File: src/rtl/alu_op_sequencer_if.sv
// Bundle between the ALU op sequencer and its command source, register file, ALU and TX FIFO.
// master is the sequencer's view; slave is the surrounding environment's view.
interface alu_op_sequencer_if #(
  parameter int unsigned D_WIDTH   = 8,
  parameter int unsigned ADDR_SIZE = 4
);
  logic                   cmd_valid;
  logic                   cmd_ready;
  logic [3:0]             cmd_fun;
  logic                   cmd_use_ops;
  logic [D_WIDTH-1:0]     cmd_op_a;
  logic [D_WIDTH-1:0]     cmd_op_b;

  logic                   Wr_En;
  logic [ADDR_SIZE-1:0]   Addr;
  logic [D_WIDTH-1:0]     Wr_D;

  logic                   Gate_En;
  logic                   ALU_En;
  logic [3:0]             ALU_FUN;
  logic [2*D_WIDTH-1:0]   ALU_OUT;
  logic                   OUT_Valid;

  logic                   FIFO_FULL;
  logic                   WR_INC;
  logic [D_WIDTH-1:0]     WR_DATA;

  logic                   busy;
  logic                   timeout_err;

  modport master (
    input  cmd_valid, cmd_fun, cmd_use_ops, cmd_op_a, cmd_op_b, ALU_OUT, OUT_Valid, FIFO_FULL,
    output cmd_ready, Wr_En, Addr, Wr_D, Gate_En, ALU_En, ALU_FUN, WR_INC, WR_DATA, busy,
           timeout_err
  );

  modport slave (
    output cmd_valid, cmd_fun, cmd_use_ops, cmd_op_a, cmd_op_b, ALU_OUT, OUT_Valid, FIFO_FULL,
    input  cmd_ready, Wr_En, Addr, Wr_D, Gate_En, ALU_En, ALU_FUN, WR_INC, WR_DATA, busy,
           timeout_err
  );
endinterface

File: src/rtl/alu_op_sequencer.sv
// Runs one ALU command: optional operand writes, gated-clock fire, result capture with timeout,
// then drains the 16-bit result to the TX FIFO as two bytes, LSB first.
module alu_op_sequencer #(
  parameter int unsigned D_WIDTH   = 8,
  parameter int unsigned ADDR_SIZE = 4,
  parameter int unsigned OPA_ADDR  = 0,
  parameter int unsigned OPB_ADDR  = 1,
  parameter int unsigned TIMEOUT   = 15
) (
  input logic                CLK,
  input logic                RST,
  alu_op_sequencer_if.master bus
);

  localparam logic [7:0] TimeoutVal = 8'(TIMEOUT);

  typedef enum logic [2:0] {
    StIdle, StWrA, StWrB, StArm, StExec, StWaitRes, StPushLo, StPushHi
  } state_e;

  state_e                 state_q, state_d;
  logic [3:0]             fun_q, fun_d;
  logic                   use_ops_q, use_ops_d;
  logic [D_WIDTH-1:0]     op_a_q, op_a_d;
  logic [D_WIDTH-1:0]     op_b_q, op_b_d;
  logic [2*D_WIDTH-1:0]   result_q, result_d;
  logic [7:0]             cnt_q, cnt_d;

  logic                   cmd_ready;
  logic                   wr_en;
  logic [ADDR_SIZE-1:0]   addr;
  logic [D_WIDTH-1:0]     wr_d;
  logic                   gate_en;
  logic                   alu_en;
  logic [3:0]             alu_fun;
  logic                   wr_inc;
  logic [D_WIDTH-1:0]     wr_data;
  logic                   timeout_err;

  always_comb begin
    state_d     = state_q;
    fun_d       = fun_q;
    use_ops_d   = use_ops_q;
    op_a_d      = op_a_q;
    op_b_d      = op_b_q;
    result_d    = result_q;
    cnt_d       = cnt_q;
    cmd_ready   = 1'b0;
    wr_en       = 1'b0;
    addr        = '0;
    wr_d        = '0;
    gate_en     = 1'b0;
    alu_en      = 1'b0;
    alu_fun     = '0;
    wr_inc      = 1'b0;
    wr_data     = '0;
    timeout_err = 1'b0;

    unique case (state_q)
      StIdle: begin
        cmd_ready = 1'b1;
        if (bus.cmd_valid) begin
          fun_d     = bus.cmd_fun;
          use_ops_d = bus.cmd_use_ops;
          op_a_d    = bus.cmd_op_a;
          op_b_d    = bus.cmd_op_b;
          state_d   = bus.cmd_use_ops ? StWrA : StArm;
        end
      end
      StWrA: begin
        wr_en   = 1'b1;
        addr    = ADDR_SIZE'(OPA_ADDR);
        wr_d    = op_a_q;
        state_d = StWrB;
      end
      StWrB: begin
        wr_en   = 1'b1;
        addr    = ADDR_SIZE'(OPB_ADDR);
        wr_d    = op_b_q;
        state_d = StArm;
      end
      StArm: begin
        // Gate opens a cycle early so the ALU clock is running when the fire pulse lands.
        gate_en = 1'b1;
        alu_fun = fun_q;
        state_d = StExec;
      end
      StExec: begin
        gate_en = 1'b1;
        alu_en  = 1'b1;
        alu_fun = fun_q;
        cnt_d   = '0;
        state_d = StWaitRes;
      end
      StWaitRes: begin
        gate_en = 1'b1;
        alu_fun = fun_q;
        cnt_d   = cnt_q + 8'd1;
        if (bus.OUT_Valid) begin
          result_d = bus.ALU_OUT;
          state_d  = StPushLo;
        end else if (cnt_d == TimeoutVal) begin
          timeout_err = 1'b1;
          state_d     = StIdle;
        end
      end
      StPushLo: begin
        wr_data = result_q[D_WIDTH-1:0];
        wr_inc  = !bus.FIFO_FULL;
        if (wr_inc) state_d = StPushHi;
      end
      StPushHi: begin
        wr_data = result_q[2*D_WIDTH-1:D_WIDTH];
        wr_inc  = !bus.FIFO_FULL;
        if (wr_inc) state_d = StIdle;
      end
      default: state_d = StIdle;
    endcase
  end

  always_ff @(posedge CLK) begin
    if (!RST) begin
      state_q   <= StIdle;
      fun_q     <= '0;
      use_ops_q <= 1'b0;
      op_a_q    <= '0;
      op_b_q    <= '0;
      result_q  <= '0;
      cnt_q     <= '0;
    end else begin
      state_q   <= state_d;
      fun_q     <= fun_d;
      use_ops_q <= use_ops_d;
      op_a_q    <= op_a_d;
      op_b_q    <= op_b_d;
      result_q  <= result_d;
      cnt_q     <= cnt_d;
    end
  end

  // While reset is held, present the idle face so no strobe escapes before the abort edge.
  assign bus.cmd_ready   = !RST || cmd_ready;
  assign bus.busy        = RST && (state_q != StIdle);
  assign bus.Wr_En       = RST && wr_en;
  assign bus.Addr        = RST ? addr : '0;
  assign bus.Wr_D        = RST ? wr_d : '0;
  assign bus.Gate_En     = RST && gate_en;
  assign bus.ALU_En      = RST && alu_en;
  assign bus.ALU_FUN     = RST ? alu_fun : '0;
  assign bus.WR_INC      = RST && wr_inc;
  assign bus.WR_DATA     = RST ? wr_data : '0;
  assign bus.timeout_err = RST && timeout_err;

endmodule

File: src/flat_wrapper.sv
// flat-port wrapper written by rule: the top's interface ports become plain ports
module alu_op_sequencer_flat 
#(
  parameter int unsigned D_WIDTH   = 8,
  parameter int unsigned ADDR_SIZE = 4,
  parameter int unsigned OPA_ADDR  = 0,
  parameter int unsigned OPB_ADDR  = 1,
  parameter int unsigned TIMEOUT   = 15
)
  (CLK, RST, bus_cmd_valid, bus_cmd_fun, bus_cmd_use_ops, bus_cmd_op_a, bus_cmd_op_b, bus_ALU_OUT, bus_OUT_Valid, bus_FIFO_FULL, bus_cmd_ready, bus_Wr_En, bus_Addr, bus_Wr_D, bus_Gate_En, bus_ALU_En, bus_ALU_FUN, bus_WR_INC, bus_WR_DATA, bus_busy, bus_timeout_err);
  alu_op_sequencer_if #(.D_WIDTH(D_WIDTH), .ADDR_SIZE(ADDR_SIZE)) bus_i ();
  input logic CLK;
  input logic RST;
  input wire logic [$bits(bus_i.cmd_valid)-1:0] bus_cmd_valid;
  input wire logic [$bits(bus_i.cmd_fun)-1:0] bus_cmd_fun;
  input wire logic [$bits(bus_i.cmd_use_ops)-1:0] bus_cmd_use_ops;
  input wire logic [$bits(bus_i.cmd_op_a)-1:0] bus_cmd_op_a;
  input wire logic [$bits(bus_i.cmd_op_b)-1:0] bus_cmd_op_b;
  input wire logic [$bits(bus_i.ALU_OUT)-1:0] bus_ALU_OUT;
  input wire logic [$bits(bus_i.OUT_Valid)-1:0] bus_OUT_Valid;
  input wire logic [$bits(bus_i.FIFO_FULL)-1:0] bus_FIFO_FULL;
  output wire logic [$bits(bus_i.cmd_ready)-1:0] bus_cmd_ready;
  output wire logic [$bits(bus_i.Wr_En)-1:0] bus_Wr_En;
  output wire logic [$bits(bus_i.Addr)-1:0] bus_Addr;
  output wire logic [$bits(bus_i.Wr_D)-1:0] bus_Wr_D;
  output wire logic [$bits(bus_i.Gate_En)-1:0] bus_Gate_En;
  output wire logic [$bits(bus_i.ALU_En)-1:0] bus_ALU_En;
  output wire logic [$bits(bus_i.ALU_FUN)-1:0] bus_ALU_FUN;
  output wire logic [$bits(bus_i.WR_INC)-1:0] bus_WR_INC;
  output wire logic [$bits(bus_i.WR_DATA)-1:0] bus_WR_DATA;
  output wire logic [$bits(bus_i.busy)-1:0] bus_busy;
  output wire logic [$bits(bus_i.timeout_err)-1:0] bus_timeout_err;
  assign bus_i.cmd_valid = bus_cmd_valid;
  assign bus_i.cmd_fun = bus_cmd_fun;
  assign bus_i.cmd_use_ops = bus_cmd_use_ops;
  assign bus_i.cmd_op_a = bus_cmd_op_a;
  assign bus_i.cmd_op_b = bus_cmd_op_b;
  assign bus_i.ALU_OUT = bus_ALU_OUT;
  assign bus_i.OUT_Valid = bus_OUT_Valid;
  assign bus_i.FIFO_FULL = bus_FIFO_FULL;
  assign bus_cmd_ready = bus_i.cmd_ready;
  assign bus_Wr_En = bus_i.Wr_En;
  assign bus_Addr = bus_i.Addr;
  assign bus_Wr_D = bus_i.Wr_D;
  assign bus_Gate_En = bus_i.Gate_En;
  assign bus_ALU_En = bus_i.ALU_En;
  assign bus_ALU_FUN = bus_i.ALU_FUN;
  assign bus_WR_INC = bus_i.WR_INC;
  assign bus_WR_DATA = bus_i.WR_DATA;
  assign bus_busy = bus_i.busy;
  assign bus_timeout_err = bus_i.timeout_err;
  alu_op_sequencer #(.D_WIDTH(D_WIDTH), .ADDR_SIZE(ADDR_SIZE), .OPA_ADDR(OPA_ADDR), .OPB_ADDR(OPB_ADDR), .TIMEOUT(TIMEOUT)) u_core (.CLK(CLK), .RST(RST), .bus(bus_i));
endmodule
File: config.mk
export PLATFORM = ihp-sg13g2
export DESIGN_NAME = alu_op_sequencer_flat
export DESIGN_NICKNAME = d
export VERILOG_FILES = /design/src/rtl/alu_op_sequencer_if.sv /design/src/rtl/alu_op_sequencer.sv /design/src/flat_wrapper.sv
export SDC_FILE = /design/constraint.sdc
export NUM_CORES = 1
export LEC_CHECK = 0
export ABC_AREA = 1
export BUFFER_PORTS_ARGS = -buffer_cell sg13g2_buf_2
export CAP_MARGIN = 20
export CORE_UTILIZATION = 45
export DETAILED_ROUTE_END_ITERATION = 16
export GPL_ROUTABILITY_DRIVEN = 0
export PLACE_DENSITY_LB_ADDON = 0.25
export SETUP_SLACK_MARGIN = 0.15
export SLEW_MARGIN = 20
export SYNTH_ARGS = -nofsm -noshare
export SYNTH_HDL_FRONTEND = slang
export SYNTH_SLANG_ARGS = --single-unit
File: constraint.sdc
create_clock -name CLK -period 2 [get_ports CLK]
set_input_delay 0.4 -clock CLK [delete_from_list [all_inputs] [get_ports CLK]]
set_output_delay 0.4 -clock CLK [all_outputs]
set_load 0.02 [all_outputs]
-- Word level (Yosys, flattened, before mapping)
Index checks and enable logic that the tools add are counted.
Widths: inputs -> output; s select.
- $add $sub $neg: 1
- eq/ne operators: 12
- muxes and demuxes: 24
- reductions and logical operators: 18
- operators with widths (kind ; count):
    $pmux 8 s2 ; 3
    $pmux 3 s8 ; 1
    $mux 8 ; 2
    $mux 3 ; 5
    $eq 3x3->1 const B ; 4
    $mux 1 ; 10
    $add 8x1->8 const B ; 1
    $eq 8x4->1 const B ; 1
    $mux 4 ; 2
    $eq 3x2->1 const B ; 2
    $logic_and 1x1->1 ; 6
    $ne 2x2->1 const B ; 3
    $reduce_and 2->1 ; 2
    $reduce_and 4->1 ; 1
    $reduce_or 2->1 ; 2
    $eq 3x1->1 const B ; 1
    $logic_not 3->1 ; 1
    $ne 3x2->1 const B ; 1
    $reduce_bool 3->1 ; 1
    $reduce_or 3->1 ; 1
    $logic_not 1->1 ; 2
    $mux 2 ; 1
    $reduce_bool 2->1 ; 1
    $logic_or 1x1->1 ; 1
- register bits: 47
- bits of input ports: 42
- output and inout bits: 31
- word-level logic and storage cells: 61

-- Logic depth before layout (Yosys ltp)
Gate-level depths: netlist (run 1).
- word-level depth: 6
- depth in mapped cells: 12

-- Worst setup path after synthesis (run 1)
Ideal clock, no wire load.
- path kind: input port to output port
- from: in RST
- to: out bus_ALU_FUN[0]
- arrival: 1213 ps
- slack: 387 ps
- stages on the path: 5
- buffers on the path: 1
- cells stage by stage: buf_1 > inv_1 > nor3_1 > inv_1 > nor2_1
- cells in the longest elaborated chain, start to end: 1
- RTL lines (item ; line ; RTL):
    start, declared ; flat_wrapper.sv:13 ; input logic RST;
    $mux 4 ; alu_op_sequencer.sv:149 ; assign bus.ALU_FUN = RST ? alu_fun : '0;
    end, declared ; flat_wrapper.sv:28 ; output wire logic [$bits(bus_i.ALU_FUN)-1:0] bus_ALU_FUN;
Every way passes these cells.

-- Worst setup path in the final report (run 1)
- from: reg u_core.cnt_q[1]
- to: out bus_timeout_err
- cells in the longest elaborated chain, start to end: 6
- RTL lines (item ; line ; RTL):
    start, declared ; alu_op_sequencer.sv:27 ; logic [7:0] cnt_q, cnt_d;
    start signal, assigned ; alu_op_sequencer.sv:137 ; cnt_q <= cnt_d;
    $add 8x1->8 ; alu_op_sequencer.sv:98 ; cnt_d = cnt_q + 8'd1;
    $eq 8x4->1 ; alu_op_sequencer.sv:102 ; end else if (cnt_d == TimeoutVal) begin
    $mux 1 ; alu_op_sequencer.sv:102 ;
    $mux 1 ; alu_op_sequencer.sv:99 ; if (bus.OUT_Valid) begin
    $mux 1 ; alu_op_sequencer.sv:59 ; unique case (state_q)
    $logic_and 1x1->1 ; alu_op_sequencer.sv:152 ; assign bus.timeout_err = RST && timeout_err;
    end, declared ; flat_wrapper.sv:32 ; output wire logic [$bits(bus_i.timeout_err)-1:0] bus_timeout_err;
Every way passes these cells.

==> results by group, run 1 <==
Outcome
  – Status: complete, no violations

Job
  – Max_cap viols: 0

Finish
  – Antenna diode count: 0
  – Area growth syn-to-layout: 24.9%
  – Post-layout net count: 480
  – Commonest cells after routing, fill and taps aside: 70 x buf_2, 50 x inv_1, 47 x o21ai_1, 47 x dfrbpq_1, 47 x tiehi
  – Fraction of layout cells with a size suffix above 1: 22.2%
  – Post-layout util: approximately three fifths
  – Fill cells: 545
  – Commonest non-fill, non-tap cell in the layout: buf_2
  – Fin area: 5550 sq um

Critical path
  – Setup Crit Path Kind: flop to output port
  – WP data required: around 1600 ps
  – Reg2reg end: u_core.op_a_q[4]$_SDFFE_PN0P_
  – Worst Path Arrival: between 1000 and 1500 ps
  – Internal reg-to-reg setup slack: 580 ps
  – Reg2reg path depth: 6
  – CP Max Fanout: 4
  – Worst setup EP type: output port
  – Worst setup SP type: flop
  – Reg2reg start: u_core.state_q[0]$_SDFFE_PN0P_

Floorplan
  – DIE WIDTH: 134 um
  – Die Height: 134 um
  – TAP cells: 0
  – Cell Rows: 25
  – Die area: 18100 sq um
  – I/O pin count: 73
  – Initial Utilization: 47.6%
  – Core area: 9340 sq um

Pwr
  – Sw frac: about 25%
  – Leakage power: between 200 and 300 nW
  – Maximum VDD drop: 4750 uV
  – PwrDens: 448 nW/um^2
  – Internal power: 1.87 mW
  – Logic pwr share: a little over a fifth
  – Share of power burned in registers: ~63%
  – NetSw: 0.620 mW
  – Clk pwr share: 14.7%
  – Design Power: 2.49 mW

Routing
  – Final WL: a little under 9 mm
  – Residual DRC: 0
  – DRT iter0 DRCs: 136
  – WL per Instance: 19.8 um
  – Metal3 Wirelength: 3.94 mm
  – Routed vias/inst: 5.12
  – ANT nets after route: 0
  – Vias post-DR: 2239
  – Routed wl Metal4: 65 um
  – Wl on Metal2: 4.66 mm
  – DRT Pass-1 Iters: 4

Global route
  – Overall Global Routing Usage: 6.61%
  – Overflow after GRT: 0
  – Initial antenna violation count: 0
  – Vias in the first global route: 2215
  – First-pass GRT wire length: 13.4 mm
  – Largest net degree at the start of global routing: 9

Clock network
  – TritonCTS clock tree: done
  – Clock transition at the registers of the reported paths: 40 ps
  – Clk root buf: buf_4
  – Number of H-tree levels: 3
  – Clock Tree Buf Depth: 2
  – Clock latency on the worst-skew pair: between 200 and 250 ps
  – Clock sink count: 47
  – Hold_buf cts: 0
  – Num CTS Buffers: 9

Hold path
  – Min-Delay Endpoint: u_core.result_q[8]$_SDFFE_PN0P_
  – Hold Crit Depth: 2
  – Hold/Removal Path Class: flop to flop
  – Beginning of the worst hold path: u_core.result_q[8]$_SDFFE_PN0P_

Timing
  – Max-fanout violation count: 0
  – Final worst slack: 331 ps
  – Pins Over Slew Limit: 0
  – FMAX: 599 MHz
  – Worst slew pin tran: 317 ps
  – RSZ-0062 raised after global routing: no
  – Min cycle time layout: 1670 ps
  – Final setup fails: 0
  – Final hold vios: 0
  – Fin crit share: 83.5%
  – Slew margin rel.: between 80% and 90%
  – Setup TNS: 0 ps
  – Clk_skew: 8.55 ps

Synth
  – Synthesized area: around 4400 sq um
  – Post-Syn Instances: roughly 310
  – Syn Area/Cell: 14.5 sq um
  – Synth cell types: 26
  – Post-synthesis sequential area ratio: 51.8%
  – Ys Warns: 1
  – #FFs+latches synth: 47

Placement
  – DP Area: 5390 sq um
  – IO Port Bufs: between 60 and 70
  – DP Wirelength: 7.06 mm
  – Setup WS pre-CTS: 420 ps
critical path: stages, from the launching register on:
cell      delay [ps]
dfrbpq_1         210
nand2_2           70
nor2_2            90
nand3_1          140
xnor2_1          150
nor2_2            70
nand2_2           60
nor4_2           110
buf_2            130
cell usage after synthesis (all sizes together):
master	number	share of area (%)
a21oi	46	9.4
a221oi	1	0.33
a22oi	8	2.0
buf	19	4.0
dfrbpq	47	52
inv	52	6.5
nand2	37	6.5
nand2b	1	0.20
nand3	7	1.4
nand4	1	0.24
nor2	27	4.8
nor2b	4	0.98
nor3	5	1.0
nor4	1	0.24
o21ai	47	9.6
tiehi	1	0.16
tielo	1	0.16
xnor2	1	0.33
xor2	1	0.33
flip-flops by register name, summed over array words and instances, names as in the netlist:
name / cells
u_core.result_q: 16
u_core.cnt_q: 8
u_core.op_a_q: 8
u_core.op_b_q: 8
u_core.fun_q: 4
u_core.state_q: 3
power groups by stage:
stage | registers (mW) | logic [mW] | clock network, mW
6_report | 1.57 | 0.547 | 0.367
3_5_place_dp | 1.59 | 0.540 | 0
2_1_floorplan | 1.57 | 0.392 | 0
3_3_place_gp | 1.59 | 0.524 | 0
5_1_grt | 1.59 | 0.615 | 0.409
4_1_cts | 1.58 | 0.542 | 0.378
area by class of cell:
type	instances	area, sq um	share of cell area, %
multi-input cells	187	1680	30.2
inverters	52	288	5.19
clock inverters	1	5.44	0.0980
clock buffers	9	131	2.35
flip-flops and latches	47	2300	41.5
repair buffers	91	787	14.2
tie cells	50	363	6.53
worst max-delay path by stage:
| stage | start | end | depth (start not counted) |
|---|---|---|---|
| 2_1_floorplan | RST | bus_ALU_FUN[0] | 5 |
| 3_3_place_gp | RST | bus_Wr_D[4] | 9 |
| 3_5_place_dp | RST | bus_Wr_D[2] | 9 |
| 4_1_cts | u_core.state_q[2]$_SDFFE_PN0P_ | bus_timeout_err | 7 |
| 5_1_grt | u_core.cnt_q[1]$_SDFFE_PN0P_ | bus_timeout_err | 9 |
| 6_report | u_core.cnt_q[1]$_SDFFE_PN0P_ | bus_timeout_err | 8 |
per-layer routing:
layer | vias up | GRT usage, % | share of wire (%)
Metal4 | 0 | 0 | 0.75
Metal1 | 1247 | - | -
Metal3 | 18 | 10.8 | 45
Metal5 | - | 0 | 0
Metal2 | 974 | 16.2 | 54
cell families (layout without fill, tap and decap cells):
logic type / count (synthesis) / in the layout / synth area share [%]
DFF: 47 / 47 / 51.8
other: 2 / 50 / 0.327
and+or+nand+nor: 83 / 83 / 15.5
buffers and inverters: 71 / 153 / 10.5
AOI/OAI and AO/OA: 102 / 102 / 21.3
xor gates and xnor gates: 2 / 2 / 0.653
per-stage QoR:
| step | hold slack [ps] | instances |
|---|---|---|
| after floorplan | 265 | 355 |
| after global placement | 275 | 425 |
| after detailed placement | 279 | 425 |
| after CTS | 293 | 435 |
| after global routing | 303 | 437 |
| final | 291 | 437 |
timing repair:
| item | in CTS | in global routing |
|---|---|---|
| setup endpoints to repair | 0 | 5 |
| setup buffers | 0 | 2 |
| gates resized for setup | 0 | 2 |
(Power assumes the default switching activity.)
==> inputs of run 2 (changes only) <==
Clock period 2 ns to 1.6 ns, I/O delays scaled along.
==> run 2 against run 1 <==
- critical path depth stayed put
- combinational power increased by 39%
- power rose by 29%
==> results by group, run 2 (synthesis gave the netlist of run 1 again) <==
Outcome
  – Status: complete, no violations (unchanged)

Routing
  – WL per Instance: 19.4 um (was 19.8 um)
  – Final WL: 8.75 mm (was 8.66 mm)
  – ANT nets after route: 0 (unchanged)
  – Residual DRC: 0 (unchanged)
  – Vias post-DR: 2244 (was 2239)
  – DRT iter0 DRCs: 80 (was 136)
  – Routed vias/inst: 4.99 (was 5.12)
  – Wl on Metal2: 4.70 mm (was 4.66 mm)
  – DR top layer: Metal4 (unchanged)
  – Metal3 Wirelength: 3.89 mm (was 3.94 mm)
  – Routed wl Metal4: 164 um (was 65 um)
  – DRT Pass-1 Iters: 4 (unchanged)

Timing
  – Fin crit share: 97.8%
  – RSZ-0062 raised after global routing: yes (was no)
  – Final hold slack: 292 ps (was 291 ps)
  – Pins Over Slew Limit: 0 (unchanged)
  – Final hold vios: 0 (unchanged)
  – Max-fanout violation count: 0 (unchanged)
  – FMAX: 639 MHz
  – Clk_skew: 7.98 ps (was 8.55 ps)
  – Worst slew pin tran: 302 ps (was 317 ps)
  – Slew margin rel.: 87.9% (was 87.3%)
  – Min cycle time layout: around 1600 ps
  – Final setup fails: 0 (unchanged)
  – Final worst slack: 35.5 ps (was 331 ps)

Critical path
  – Reg2reg path depth: 9 (was 6)
  – Internal reg-to-reg setup slack: 290 ps (was 580 ps)
  – Reg2reg start: u_core.state_q[2]$_SDFFE_PN0P_ (was u_core.state_q[0]$_SDFFE_PN0P_)
  – Reg2reg end: u_core.result_q[6]$_SDFFE_PN0P_ (was u_core.op_a_q[4]$_SDFFE_PN0P_)
  – WP data required: 1280 ps (was 1600 ps)
  – Worst Path Arrival: 1240 ps (was 1270 ps)
  – CP Max Fanout: 3 (was 4)
  – Worst setup SP type: flop (unchanged)
  – Setup Crit Path Kind: flop to output port (unchanged)
  – Worst setup EP type: output port (unchanged)

Finish
  – Area growth syn-to-layout: 29.6% (was 24.9%)
  – Antenna diode count: 0 (unchanged)
  – Reg with most FFs: u_core.result_q (unchanged)
  – Commonest cells after routing, fill and taps aside: 74 x buf_2, 48 x inv_1, 47 x o21ai_1, 47 x tiehi, 45 x a21oi_1 (was 70 x buf_2, 50 x inv_1, 47 x o21ai_1, 47 x dfrbpq_1, 47 x tiehi)
  – Post-layout net count: 493 (was 480)
  – Fraction of layout cells with a size suffix above 1: 26.4% (was 22.2%)
  – Commonest non-fill, non-tap cell in the layout: buf_2 (unchanged)
  – Max reg flops: 16 (unchanged)
  – Post-layout util: 61.7% (was 59.4%)
  – Fill cells: 504 (was 545)

Placement
  – IO Port Bufs: 69 (unchanged)
  – Setup WS pre-CTS: 169 ps (was 420 ps)
  – DP Wirelength: 7.06 mm (about the same)

Floorplan
  – Die Height: 134 um (unchanged)
  – I/O pin count: 73 (unchanged)
  – Die area: 18100 sq um (unchanged)
  – TAP cells: 0 (unchanged)
  – Initial Utilization: 47.6% (unchanged)
  – DIE WIDTH: 134 um (unchanged)
  – Cell Rows: 25 (unchanged)
  – Core area: 9340 sq um (unchanged)

Clock network
  – Clock sink count: 47 (unchanged)
  – Clk root buf: buf_4 (unchanged)
  – Clock Tree Buf Depth: 2 (unchanged)
  – Clock transition at the registers of the reported paths: 50 ps (was 40 ps)
  – TritonCTS clock tree: done (unchanged)
  – Clock latency on the worst-skew pair: 220 ps (was 230 ps)
  – Number of H-tree levels: 3 (unchanged)
  – Num CTS Buffers: 9 (unchanged)
  – Hold_buf cts: 0 (unchanged)

Job
  – Max_cap viols: 0 (unchanged)

Global route
  – Vias in the first global route: 2337 (was 2215)
  – Largest net degree at the start of global routing: 9 (unchanged)
  – Overflow after GRT: 0 (unchanged)
  – Overall Global Routing Usage: 6.70% (was 6.61%)
  – Initial antenna violation count: 0 (unchanged)
  – First-pass GRT wire length: 13.7 mm (was 13.4 mm)

Pwr
  – Leakage power: 253 nW (was 254 nW)
  – PwrDens: 555 nW/um^2 (was 448 nW/um^2)
  – Maximum VDD drop: 5650 uV (was 4750 uV)

Hold path
  – Hold/Removal Path Class: flop to flop (unchanged)
  – Hold Crit Depth: 2 (unchanged)
  – Min-Delay Endpoint: u_core.result_q[2]$_SDFFE_PN0P_ (was u_core.result_q[8]$_SDFFE_PN0P_)
  – Beginning of the worst hold path: u_core.result_q[2]$_SDFFE_PN0P_ (was u_core.result_q[8]$_SDFFE_PN0P_)
==> run 2: cell count changes in the layout (fill, tap and decap cells not counted), moves of 4 or more <==
cell,change
dfrbpq_1,-6
buf_1,+5
dfrbpq_2,+6
buf_2,+4
buf_8,+4
==> run 2: worst max path at each step <==
stage | start | end | slack (ps) | depth (start not counted)
2_1_floorplan | RST | bus_Wr_D[0] | 190 | 7
3_3_place_gp | RST | bus_WR_DATA[4] | 160 | 7
3_5_place_dp | RST | bus_Wr_D[1] | 170 | 9
4_1_cts | u_core.cnt_q[3]$_SDFFE_PN0P_ | bus_timeout_err | 10 | 8
5_1_grt | u_core.cnt_q[2]$_SDFFE_PN0P_ | bus_timeout_err | -110 | 8
6_report | u_core.cnt_q[0]$_SDFFE_PN0P_ | bus_timeout_err | 40 | 8
==> run 2: layout make-up <==
cell class / instances / area [sq um] / area share [%]
flip-flops and latches: 47 / 2310 / 40.1
multi-input cells: 187 / 1700 / 29.6
repair buffers: 104 / 954 / 16.6
tie cells: 50 / 363 / 6.30
inverters: 52 / 292 / 5.07
clock buffers: 9 / 131 / 2.27
clock inverters: 1 / 5.44 / 0.0945
==> run 2: routing by layer <==
layer / up-vias / track usage (%)
Metal4: 0 / 0.0782
Metal2: 950 / 16.5
Metal1: 1267 / -
Metal5: - / 0
Metal3: 27 / 10.9
==> run 2: critical path, cell delays in order (launching register included) <==
cell      delay, ps
dfrbpq_1        210
nand2_2          60
nor2_2           80
nand3_1         140
xnor2_1         150
nor2_2           60
nand2_2          70
nor4_2          110
buf_2           130
==> run 2: report_power, final <==
part	internal, mW	switching, mW
clock	0.209	0.254
combinational	0.295	0.464
sequential	1.89	0.0812
total	2.40	0.799
==> run 2: repair_timing <==
| item | 4_1_cts | 5_1_grt |
|---|---|---|
| resized for setup | 8 | 23 |
| pin swaps | 2 | 6 |
| hold endpoints to repair | 0 | 0 |
| endpoints found under the setup margin | 17 | 35 |
| setup buffers | 2 | 5 |
==> run 2: per-stage QoR <==
stage               setup TNS (ps)  power, mW  area (sq um)  std cells
floorplan                        0       2.45          4800        355
global placement                 0       2.66          5450        433
detailed placement               0       2.67          5450        433
CTS                              0       3.14          5630        445
global route                  -113       3.36          5760        450
finish                           0       3.20          5760        450
